$ cat config.mk
export PLATFORM = asap7
export DESIGN_NAME = ex_result_sel
export DESIGN_NICKNAME = d
export VERILOG_FILES = /design/src/rtl/ex_result_sel.sv
export SDC_FILE = /design/constraint.sdc
export NUM_CORES = 1
export LEC_CHECK = 0
export ABC_AREA = 0
export BUFFER_PORTS_ARGS = -buffer_cell BUFx2_ASAP7_75t_R
export CAP_MARGIN = 20
export CORE_ASPECT_RATIO = 0.5
export CORE_MARGIN = 1.2
export CORE_UTILIZATION = 35
export CORNER = BC
export CTS_BUF_LIST = BUFx8_ASAP7_75t_R
export DETAILED_ROUTE_END_ITERATION = 6
export SKIP_LAST_GASP = 1
export SLEW_MARGIN = 10
export SYNTH_ARGS = -nofsm -noshare
export SYNTH_HDL_FRONTEND = slang
export SYNTH_SLANG_ARGS = --single-unit
$ cat constraint.sdc
# times in ps, capacitances in fF
create_clock -name clk -period 179 [get_ports clk]
set_input_delay 35.8 -clock clk [delete_from_list [all_inputs] [get_ports clk]]
set_output_delay 35.8 -clock clk [all_outputs]
set_load 1 [all_outputs]
$ cat src/rtl/ex_result_sel.sv
// rtl/ex_result_sel.sv - EX-stage result selector with registered valid/ready output and 2-entry skid buffer
// Optional feature macro: SEL_CHECK_EN (adds out_sel_err flag per result)
module ex_result_sel #(
   parameter int DATA_W  = 32,
   parameter int NUM_SRC = 4,
   parameter int SEL_W   = 2,
   parameter int REG_W   = 5
) (
   input  logic                      clk,
   input  logic                      rst_n,
   input  logic                      flush,
   input  logic                      in_valid,
   output logic                      in_ready,
   input  logic [NUM_SRC*DATA_W-1:0] src_data,
   input  logic [SEL_W-1:0]          sel,
   input  logic [REG_W-1:0]          in_rd,
   output logic                      out_valid,
   input  logic                      out_ready,
   output logic [DATA_W-1:0]         out_data,
`ifdef SEL_CHECK_EN
   output logic                      out_sel_err,
`endif
   output logic [REG_W-1:0]          out_rd
);

   logic [DATA_W-1:0] sel_data;
   logic              accept;
   logic              m_valid, s_valid;
   logic [DATA_W-1:0] m_data, s_data;
   logic [REG_W-1:0]  m_rd, s_rd;
`ifdef SEL_CHECK_EN
   logic              sel_err;
   logic              m_err, s_err;
`endif

   // Out-of-range sel matches no source and falls through to zero.
   always_comb begin
      sel_data = '0;
      for (int i = 0; i < NUM_SRC; i++) begin
         if (sel == SEL_W'(i)) sel_data = src_data[i*DATA_W +: DATA_W];
      end
   end

`ifdef SEL_CHECK_EN
   assign sel_err = ({1'b0, sel} >= (SEL_W+1)'(NUM_SRC));
`endif

   assign accept = in_valid && in_ready;

   always_ff @(posedge clk) begin
      if (!rst_n) begin
         m_valid  <= 1'b0;
         s_valid  <= 1'b0;
         m_data   <= '0;
         s_data   <= '0;
         m_rd     <= '0;
         s_rd     <= '0;
         in_ready <= 1'b1;
`ifdef SEL_CHECK_EN
         m_err    <= 1'b0;
         s_err    <= 1'b0;
`endif
      end else if (flush) begin
         m_valid  <= 1'b0;
         s_valid  <= 1'b0;
         in_ready <= 1'b1;
`ifdef SEL_CHECK_EN
         m_err    <= 1'b0;
         s_err    <= 1'b0;
`endif
      end else if (!m_valid || out_ready) begin
         if (s_valid) begin
            // in_ready was low, so no input can be accepted this cycle.
            m_valid  <= 1'b1;
            m_data   <= s_data;
            m_rd     <= s_rd;
            s_valid  <= 1'b0;
            in_ready <= 1'b1;
`ifdef SEL_CHECK_EN
            m_err    <= s_err;
`endif
         end else begin
            m_valid <= accept;
            if (accept) begin
               m_data <= sel_data;
               m_rd   <= in_rd;
`ifdef SEL_CHECK_EN
               m_err  <= sel_err;
`endif
            end
         end
      end else if (accept) begin
         s_valid  <= 1'b1;
         s_data   <= sel_data;
         s_rd     <= in_rd;
         in_ready <= 1'b0;
`ifdef SEL_CHECK_EN
         s_err    <= sel_err;
`endif
      end
   end

   assign out_valid = m_valid;
   assign out_data  = m_data;
   assign out_rd    = m_rd;
`ifdef SEL_CHECK_EN
   assign out_sel_err = m_err;
`endif

endmodule

# --- Word level (Yosys, flattened, before mapping) ---
# Cells that the tools add are included.
classes:
  eq_ne: 4
  mux: 12
  bitwise_logic: 3
  n_reduce_logical: 11
op_table:
  columns: ["operator", "n"]
  rows:
  - ["$mux 32", 6]
  - ["$mux 5", 2]
  - ["$reduce_and 3->1", 2]
  - ["$eq 2x2->1 const B", 2]
  - ["$mux 1", 4]
  - ["$reduce_bool 2->1", 2]
  - ["$not 1->1", 3]
  - ["$reduce_or 3->1", 1]
  - ["$eq 2x1->1 const B", 1]
  - ["$logic_not 2->1", 1]
  - ["$ne 2x2->1 const B", 1]
  - ["$reduce_and 2->1", 1]
  - ["$reduce_or 2->1", 1]
  - ["$logic_and 1x1->1", 1]
  - ["$logic_not 1->1", 1]
  - ["$logic_or 1x1->1", 1]
totals:
  regBits: 77
  in_bits: 140
  out_inout_bits: 39
  wordCells: 37

# --- Longest topological paths before layout ---
# Gate-level depths: netlist of run 1.
depth:
  word_depth: 7
  mapped_depth: 7
  mapped_depth_nobuf: 4

# --- Worst setup path before layout of run 1 ---
# OpenSTA, ideal clock, no wires.
synth_path:
  kind: "register to register"
  startpoint: "register m_valid, in the netlist out_valid"
  endpoint: "register m_rd[0], in the netlist out_rd[0]"
  setup_ps: 15.2
  arrival_time_ps: 149.0
  required_time_ps: 163.8
  path_slack_ps: 14.8
  path_stages_with_launch: 6
  n_path_buf: 1
  period_less_slack_ps: 164.2
  cell_sequence: "DFFHQNx1 > NOR2x1 > NOR2x1 > BUFx2 > AND2x2 > OA211x2"
synth_via:
  elab_chain_cells: 3
synth_lines:
  columns: ["element", "line_no", "source"]
  rows:
  - ["start, declared", "28", "logic m_valid, s_valid;"]
  - ["start signal, assigned", "83", "m_valid <= accept;"]
  - ["$logic_not 1->1", "71", "end else if (!m_valid || out_ready) begin"]
  - ["$logic_or 1x1->1", "71", null]
  - ["$reduce_and 3->1 (no source line)", null, null]
  - ["end signal, assigned", "76", "m_rd <= s_rd;"]
  - ["end signal, assigned", "86", "m_rd <= in_rd;"]
  - ["end, declared", "30", "logic [REG_W-1:0] m_rd, s_rd;"]
# No other way between the ends.
# A chain may end at the register's enable or synchronous reset.

# --- Final worst setup path of run 1 ---
layout_path:
  startpoint: "register in_ready"
  endpoint: "register s_data[19]"
layout_via:
  elab_chain_cells: 2
layout_lines:
  columns: ["element", "line_no", "source"]
  rows:
  - ["start, declared", "13", "output logic in_ready,"]
  - ["start signal, assigned", "58", "in_ready <= 1'b1;"]
  - ["start signal, assigned", "66", "in_ready <= 1'b1;"]
  - ["start signal, assigned", "78", "in_ready <= 1'b1;"]
  - ["$logic_and 1x1->1", "48", "assign accept = in_valid && in_ready;"]
  - ["$reduce_and 3->1 (no source line)", null, null]
  - ["end signal, assigned", "94", "s_data <= sel_data;"]
  - ["end, declared", "29", "logic [DATA_W-1:0] m_data, s_data;"]
# No other way between the ends.

==> results of run 1 <==
-- sequential cells by signal, indices dropped and copies added (netlist names) --
name       flops
in_ready       1
out_data      32
out_rd         5
out_valid      1
s_data        32
s_rd           5
s_valid        1
-- Yosys cell counts (all sizes together) --
| cell type | instances |
|---|---|
| NOR2 | 34 |
| OAI22 | 26 |
| AND3 | 1 |
| AOI221 | 32 |
| INV | 107 |
| OR3 | 11 |
| AO211 | 26 |
| BUF | 53 |
| AND2 | 1 |
| AO21 | 59 |
| OR5 | 1 |
| NAND2 | 46 |
| OA211 | 80 |
| DFFHQN | 77 |
| OR4 | 6 |
| OAI21 | 6 |
| OR2 | 2 |
| OA21 | 3 |
-- placed cells by master (no fill, tap or decap), types with 3 or more instances in the layout --
cell type  count
BUFx3         21
BUFx2        177
AOI221x1      32
DFFHQNx1      77
BUFx6f        14
OR4x1          6
INVx1        106
BUFx8         10
NAND2x1       44
NOR2x1        34
AO21x1        58
OAI22x1       26
OR3x1         11
OA21x2         3
OA211x2       80
OAI21x1        6
AO211x2       26
INVx4          3
-- through the flow --
stage / TNS (ps) / worst slack, ps / hold WS [ps] / utilization, %
after detailed placement: -8.61 / -2.22 / 34.1 / 42.9
after floorplan: 0 / 14.8 / 33.2 / -
after CTS: 0 / 13.7 / 14.1 / 44.0
after global placement: -4.92 / -1.32 / 34.0 / 42.9
after global routing: 0 / 7.38 / 13.4 / 44.0
final: 0 / 7.99 / 14.6 / 44.0
-- cell type report --
class,count,area [sq um]
clock buffer,10,1.75
fill,1139,114
sequential,77,22.5
inverter,107,4.72
tap,74,2.16
multi-input combinational,334,41.1
clock inverter,6,0.467
timing repair buffer,212,16.8
-- worst paths after layout --
check	start	endpoint	slack (ps)
max	in_ready	s_data[19]	8
max reg2reg	in_ready	s_data[19]	8
min	in_valid	in_ready	15
min reg2reg	s_data[30]	s_data[30]	34
-- logic make-up after synthesis --
family / after synthesis / synth area share, %
and+or+nand+nor: 102 / 12.6
buffers and inverters: 160 / 13.0
DFF: 77 / 30.7
AOI/OAI and AO/OA: 232 / 43.6
-- power by group through the flow --
stage | Sequential [W] | Combinational, W | Clock, W
floorplan | 0.000721 | 0.000291 | 0
global placement | 0.000724 | 0.000428 | 0
detailed placement | 0.000724 | 0.000430 | 0
CTS | 0.000704 | 0.000431 | 0.000529
global route | 0.000705 | 0.000449 | 0.000549
finish | 0.000704 | 0.000427 | 0.000522
-- tightest hold or removal path, cell delays in order --
cell and delay, ps:
BUFx2 12, AO21x1 13, NAND2x1 5
-- metal layers --
metal  track usage [%]  up-vias  wire length, um
M1                   -     2351                -
M2                16.6     3136              722
M3                14.4      362              802
M4                2.28      140              127
M5                3.45        0              137
M6                   0        0                0
M7                   0        -                0
==> reports/qor.txt, run 1 <==
WHS Path Cells - 3
IO Pins - 179
maximum vdd ir drop - 7.06 mV
pwr/cell area - 18500 nW/um^2
R2R depth - 3
Hold WC Path Type - in2reg
CTS tree - done
Fin. Hold Viols - 0
Setup Skew - 1.89 ps
Sw Pwr - 0.000472 W
Worst-Margin Slew - 92.5 ps
post-synthesis cell type count - 26
synthesis warning total - 1
core area - 203 sq um
Clock Tree Buf Depth - 2
Rel. slew slack - 71.1%
DRC - 0
placed cell area - 87.3 sq um
Syn Inst Count - 571
crit path max fanout - 26
gpl congestion - 0.535
first-pass GRT wire length - 2.86 mm
average wire per standard cell - 2.18 um
post-synth top area share - 30.7%
Sw Ratio - 28.5%
crit path cell chain - OR5x1, OR2x6, OAI22x1
critical path depth in cells - 3
CP Capture Type - register
post-cts resize count - 0
leading area contributor after synthesis - DFFHQNx1
std cell rows - 37
Critical-path top delay cell - OR5x1
clock share of power - 31.6%
Final Max Tran Viols - 0
port bufs - 178
Die H - 12.6 um
vias per std cell - 7.30
CTS root buf - BUFx8
Final Net Count - 881
GRT Overall Usage - 7.51%
max-cap viol count - 0
Max stage delay on crit path - 48 ps
status - complete, no violations
CTS clk-pin slew, worst paths - 13 ps
overall power consumption - 0.00165 W
ANT cells - 0
P_leak - 47.6 nW
share of layout cells above drive strength 1 - 46.1%
critical path's top delay family - simple AND/OR/NAND/NOR gates
CP bufs+invs - 0
Synth-to-Final Area Change - 22.4%
Period minus WS final - 171 ps
First-pass DRT Iterations - 3
cts hold-fix bufs - 0
largest net degree at the start of global routing - 45
Final Setup Violations - 0
Clock Latency Late Sink - 41 ps
critical path type - reg2reg
Seq pwr share - 42.6%
post-route cell area - 89.5 sq um
Seq cells post-synth - 77
RSZ-0062 raised after global routing - false
Finished Layout Cells - 820
top cells by area, synth - DFFHQNx1 (31%), OA211x2 (13%), AOI221x1 (8.9%)
Logic pwr share - 25.8%
crit path DAT - 200 ps
Detailed Route WL - 1.79 mm
Detail Route Antenna Nets - 0
Iter 0 DRT Violations - 40
CTS Buf Count - 9
HPWL after DPL - 1.39 mm
Die X - 22.8 um
number of global-route vias before repair - 6008
H-tree levels - 3
post-synthesis cell area - 73.1 sq um
dpl cells - 804
sequential fraction of the synthesis area - 30.7%
Pint - 0.00118 W
Post-CTS Setup Bufs - 0
Synth Area per Inst - 0.128 sq um
Crit path required time - 208 ps
global route total overflow - 0
Die ar. - 288 sq um
Tcrit/Tclk final - 95.5%
achievable frequency - 5850 MHz
critical path launch point type - register
Starting Density - 35.9%
Synthesized Nets - 711
Via Count - 5989
CTS Sinks - 77
(Power assumes the default switching activity.)
==> inputs of run 2 (changes only) <==
CORE_UTILIZATION = 54   (was 35)
PLACE_DENSITY_LB_ADDON = 0.12   (was unset)
==> reports/qor.txt, run 2 (same netlist as run 1, synthesis figures left out) <==
status - complete, no violations (unchanged)
Hold WC Path Type - in2reg (unchanged)
achievable frequency - 5940 MHz (was 5850 MHz)
std cell rows - 29 (was 37)
Setup Skew - 2.24 ps (was 1.89 ps)
most common cell after layout, fill and taps aside - BUFx2 (unchanged)
Logic pwr share - 25.7% (was 25.8%)
Pint - 0.00118 W (about the same)
Rel. slew slack - 73.1% (was 71.1%)
Final Net Count - 879 (was 881)
worst reg2reg setup slack - 11 ps (was 8 ps)
R2R depth - 3 (unchanged)
Worst-Margin Slew - 86.1 ps (was 92.5 ps)
vias per std cell - 7.50 (was 7.30)
WHS Path Cells - 2 (was 3)
average wire per standard cell - 2.04 um (was 2.18 um)
Synth-to-Final Area Change - 21.6% (was 22.4%)
max-cap viol count - 0 (unchanged)
crit path max fanout - 26 (unchanged)
RSZ-0062 raised after global routing - false (unchanged)
Sw Ratio - 28.5% (about the same)
HPWL after DPL - 1.26 mm (was 1.39 mm)
Starting Density - 57.1% (was 35.9%)
share of layout cells above drive strength 1 - 46.0% (was 46.1%)
first-pass GRT wire length - 2.65 mm (was 2.86 mm)
Via Count - 6012 (was 5989)
Die ar. - 200 sq um (was 288 sq um)
number of global-route vias before repair - 5675 (was 6008)
CTS clk-pin slew, worst paths - 13 ps (about the same)
Sw Pwr - 0.000470 W (was 0.000472 W)
Final Max Tran Viols - 0 (unchanged)
Detailed Route WL - 1.63 mm (was 1.79 mm)
crit path cell chain - OR5x1, OR2x6, OAI22x1 (unchanged)
Clock Tree Buf Depth - 2 (unchanged)
cts hold-fix bufs - 0 (unchanged)
Critical-path top delay cell - OR5x1 (unchanged)
ANT cells - 0 (unchanged)
CP bufs+invs - 0 (unchanged)
maximum vdd ir drop - 7.66 mV (was 7.06 mV)
P_leak - 47.5 nW (was 47.6 nW)
CTS Sinks - 77 (unchanged)
Die X - 18.9 um (was 22.8 um)
Tcrit/Tclk final - 94.1% (was 95.5%)
commonest non-fill, non-tap cells in the layout - BUFx2 (177), INVx1 (106), OA211x2 (80), DFFHQNx1 (77), AO21x1 (58) (unchanged)
clock share of power - 31.7% (was 31.6%)
DRC - 0 (unchanged)
Max stage delay on crit path - 46 ps (was 48 ps)
pwr/cell area - 18600 nW/um^2 (was 18500 nW/um^2)
H-tree levels - 3 (unchanged)
CP Capture Type - register (unchanged)
Period minus WS final - 168 ps (was 171 ps)
Clock Latency Late Sink - 41 ps (about the same)
port bufs - 178 (unchanged)
Post-CTS Setup Bufs - 0 (unchanged)
critical path launch point type - register (unchanged)
Iter 0 DRT Violations - 101 (was 40)
Detail Route Antenna Nets - 0 (unchanged)
Final Util - 69.4% (was 44.0%)
Seq pwr share - 42.6% (about the same)
GRT Overall Usage - 9.92% (was 7.51%)
core area - 128 sq um (was 203 sq um)
post-cts resize count - 0 (unchanged)
crit path DAT - 196 ps (was 200 ps)
Crit path required time - 207 ps (was 208 ps)
largest net degree at the start of global routing - 45 (unchanged)
critical path's top delay family - simple AND/OR/NAND/NOR gates (unchanged)
critical path type - reg2reg (unchanged)
Die H - 10.6 um (was 12.6 um)
global route total overflow - 0 (unchanged)
IO Pins - 179 (unchanged)
CTS Buf Count - 9 (unchanged)
Final Setup Violations - 0 (unchanged)
Fin. Hold Viols - 0 (unchanged)
critical path depth in cells - 3 (unchanged)
CTS tree - done (unchanged)
First-pass DRT Iterations - 4 (was 3)
gpl congestion - 0.537 (was 0.535)
CTS root buf - BUFx8 (unchanged)
setup tns final - 0 ps (unchanged)
==> run 2: changes by cell type in the layout (fill, tap and decap cells not counted) <==
cell / previous run / this run
INVx5: 1 / 2
BUFx6f: 14 / 15
INVx3: 1 / 2
BUFx3: 21 / 18
INVx4: 3 / 1
==> run 2: area by class of cell <==
type | instances | area (sq um)
multi-input cells | 334 | 41.1
fillers | 680 | 39.2
flip-flops and latches | 77 | 22.5
repair buffers | 210 | 16.7
inverters | 107 | 4.72
clock buffers | 10 | 1.75
well taps | 58 | 1.69
clock inverters | 6 | 0.467
==> run 2: path summary, 6_finish.rpt <==
check,startpoint,end
worst max register to register,in_ready,s_data[21]
worst min-delay path,in_rd[2],s_rd[2]
worst min register to register,s_data[15],s_data[15]
worst max-delay path,in_ready,s_data[21]
==> run 2: power by group through the flow <==
stage                     combinational [W]  sequential (W)  clock [W]
final                              0.000424        0.000704   0.000524
after global routing               0.000445        0.000705   0.000546
after CTS                          0.000425        0.000704   0.000527
after detailed placement           0.000424        0.000724          0
after global placement             0.000421        0.000724          0
after floorplan                    0.000291        0.000721          0
==> run 2: metal layers <==
metal | global-route usage, % | wire length (um) | vias to the layer above
M1 | - | - | 2347
M2 | 22.2 | 645 | 3135
M3 | 18.3 | 687 | 426
M4 | 3.94 | 191 | 104
M5 | 4.00 | 110 | 0
M6 | 0 | 0 | 0
M7 | 0 | 0 | -
==> run 2: worst register-to-register path: cells and delay by family (launching register included) <==
family           cells  stage delay, ps
flip-flops           1              43
AO/OA/AOI/OAI        1              36
AND/OR/NAND/NOR      2              78
==> run 2: metrics by stage <==
step           setup slack, ps  std cells  hold slack (ps)  cell area (sq um)  total power (W)
3_5_place_dp             0.838        786             34.3               86.7          0.00115
5_1_grt                   8.22        802             14.0               88.9          0.00170
3_3_place_gp              2.42        786             34.0               86.7          0.00114
6_report                  10.5        802             16.0               88.9          0.00165
2_1_floorplan             14.8        571             33.2               73.1          0.00101
4_1_cts                   16.1        802             14.8               88.9          0.00166
==> inputs of run 3 (changes only) <==
GPL_TIMING_DRIVEN = 0   (was unset)
==> reports/qor.txt, run 3 (same netlist as run 1, synthesis figures left out) <==
RSZ-0062 raised after global routing - true (was false)
Logic pwr share - 26.1% (was 25.7%)
Via Count - 6079 (was 6012)
Iter 0 DRT Violations - 141 (was 101)
Setup Skew - 2.45 ps (was 2.24 ps)
Die X - 18.9 um (unchanged)
Clock Latency Late Sink - 42 ps (was 41 ps)
Worst-Margin Slew - 43.3 ps (was 86.1 ps)
Detailed Route WL - 1.82 mm (was 1.63 mm)
setup tns final - 0 ps (unchanged)
crit path max fanout - 10 (was 26)
H-tree levels - 3 (unchanged)
CTS tree - done (unchanged)
Clock Tree Buf Depth - 2 (unchanged)
Fin. Hold Viols - 0 (unchanged)
status - complete, no violations (unchanged)
Die H - 10.6 um (unchanged)
CTS Sinks - 77 (unchanged)
core area - 128 sq um (unchanged)
share of layout cells above drive strength 1 - 47.7% (was 46.0%)
most common cell after layout, fill and taps aside - BUFx2 (unchanged)
Synth-to-Final Area Change - 23.4% (was 21.6%)
multi-input logic area - 41.3 sq um (was 41.1 sq um)
Tcrit/Tclk final - 98.1% (was 94.1%)
R2R depth - 6 (was 3)
register area - 22.5 sq um (unchanged)
final setup margin - 3.38 ps (was 10.5 ps)
Starting Density - 57.1% (unchanged)
Rel. slew slack - 86.5% (was 73.1%)
DRC - 0 (unchanged)
cts hold-fix bufs - 0 (unchanged)
ANT cells - 0 (unchanged)
critical path type - reg2reg (unchanged)
largest net degree at the start of global routing - 14 (was 45)
max-cap viol count - 0 (unchanged)
port bufs - 177 (was 178)
Hold WC Path Type - in2reg (unchanged)
std cell rows - 29 (unchanged)
number of fill cells - 726 (was 680)
gpl congestion - 0.570 (was 0.537)
critical path launch point type - register (unchanged)
number of global-route vias before repair - 5937 (was 5675)
dpl cells - 806 (was 786)
CP Capture Type - register (unchanged)
clock share of power - 30.8% (was 31.7%)
worst reg2reg setup slack - 3 ps (was 11 ps)
average wire per standard cell - 2.21 um (was 2.04 um)
Sw Ratio - 29.3% (was 28.5%)
Seq pwr share - 43.1% (was 42.6%)
vias per std cell - 7.36 (was 7.50)
achievable frequency - 5690 MHz (was 5940 MHz)
CTS clk-pin slew, worst paths - 13 ps (about the same)
IO Pins - 179 (unchanged)
endpoint of the worst register-to-register path - out_data[17] (was s_data[21])
Final Net Count - 903 (was 879)
maximum vdd ir drop - 8.56 mV (was 7.66 mV)
Detail Route Antenna Nets - 0 (unchanged)
R2R Path Start - s_valid (was in_ready)
Pint - 0.00115 W (was 0.00118 W)
Sw Pwr - 0.000478 W (was 0.000470 W)
Finished Layout Cells - 826 (was 802)
Final Max Tran Viols - 0 (unchanged)
CTS Buf Count - 9 (unchanged)
Period minus WS final - 176 ps (was 168 ps)
commonest non-fill, non-tap cells in the layout - BUFx2 (212), INVx1 (106), OA211x2 (80), DFFHQNx1 (77), AO21x1 (59) (was BUFx2 (177), INVx1 (106), OA211x2 (80), DFFHQNx1 (77), AO21x1 (58))
WHS Path Cells - 2 (unchanged)
global route total overflow - 0 (unchanged)
first-pass GRT wire length - 2.82 mm (was 2.65 mm)
Crit path required time - 207 ps (about the same)
crit path DAT - 204 ps (was 196 ps)
First-pass DRT Iterations - 4 (unchanged)
worst hold start - in_rd[4] (was in_rd[2])
Worst Hold Path EP - s_rd[4] (was s_rd[2])
pre-CTS setup slack - -7.65 ps (was 0.838 ps)
pwr/cell area - 18100 nW/um^2 (was 18600 nW/um^2)
Final Setup Violations - 0 (unchanged)
P_leak - 49.4 nW (was 47.5 nW)
GRT Overall Usage - 10.9% (was 9.92%)
Die ar. - 200 sq um (unchanged)
HPWL after DPL - 1.44 mm (was 1.26 mm)
CTS root buf - BUFx8 (unchanged)
Final Util - 70.4% (was 69.4%)
[run 3: cell count changes in the layout (fill, tap and decap cells not counted), sizes merged]
cell,delta
BUF,+22
INV,+1
AO21,+1
[run 3: layout make-up]
class                           count  area share (%)
Multi-Input combinational cell    335            45.8
Sequential cell                    77            24.9
Timing Repair Buffer              181            14.8
Inverter                          107            5.24
Buffer                             52            5.09
Tap cell                           58            1.88
Clock buffer                        9            1.75
Clock inverter                      7           0.566
[run 3: worst max-delay path by stage]
stage	start	end	slack, ps
2_1_floorplan	out_valid	out_rd[0]	15
3_3_place_gp	in_valid	s_data[18]	-8
3_5_place_dp	in_valid	s_data[13]	-8
4_1_cts	out_valid	out_data[19]	0.2
5_1_grt	s_valid	out_data[19]	-1
6_report	s_valid	out_data[17]	3
[run 3: worst max-delay path, cell delays in order, from the launching register on]
cell	delay, ps
DFFHQNx1	38
BUFx4f	20
INVx3	12
AO21x2	27
BUFx3	21
OA211x2	29
AOI221x1	12
[run 3: routing by layer]
metal | routed length [um] | vias to the layer above | GRT usage [%]
M1 | - | 2397 | -
M2 | 658 | 3133 | 23.7
M3 | 782 | 444 | 20.3
M4 | 248 | 105 | 4.49
M5 | 133 | 0 | 4.84
M6 | 0 | 0 | 0
M7 | 0 | - | 0
[run 3: power by group through the flow]
stage | sequential (W) | clock [W] | combinational, W
after CTS | 0.000704 | 0.000502 | 0.000424
after global routing | 0.000705 | 0.000521 | 0.000445
after floorplan | 0.000721 | 0 | 0.000291
final | 0.000704 | 0.000502 | 0.000425
after detailed placement | 0.000724 | 0 | 0.000423
after global placement | 0.000723 | 0 | 0.000419
[run 3: stage by stage]
stage	power, W	hold WS [ps]	instance area [sq um]
after floorplan	0.00101	33.2	73.1
after global placement	0.00114	33.7	87.7
after detailed placement	0.00115	34.2	87.7
after CTS	0.00163	13.0	89.8
after global routing	0.00167	13.9	90.2
final	0.00163	14.9	90.2
[run 3: repair_timing]
action	CTS	global route
setup buffers	0	2
endpoints found under the setup margin	0	49
gates resized for setup	0	7
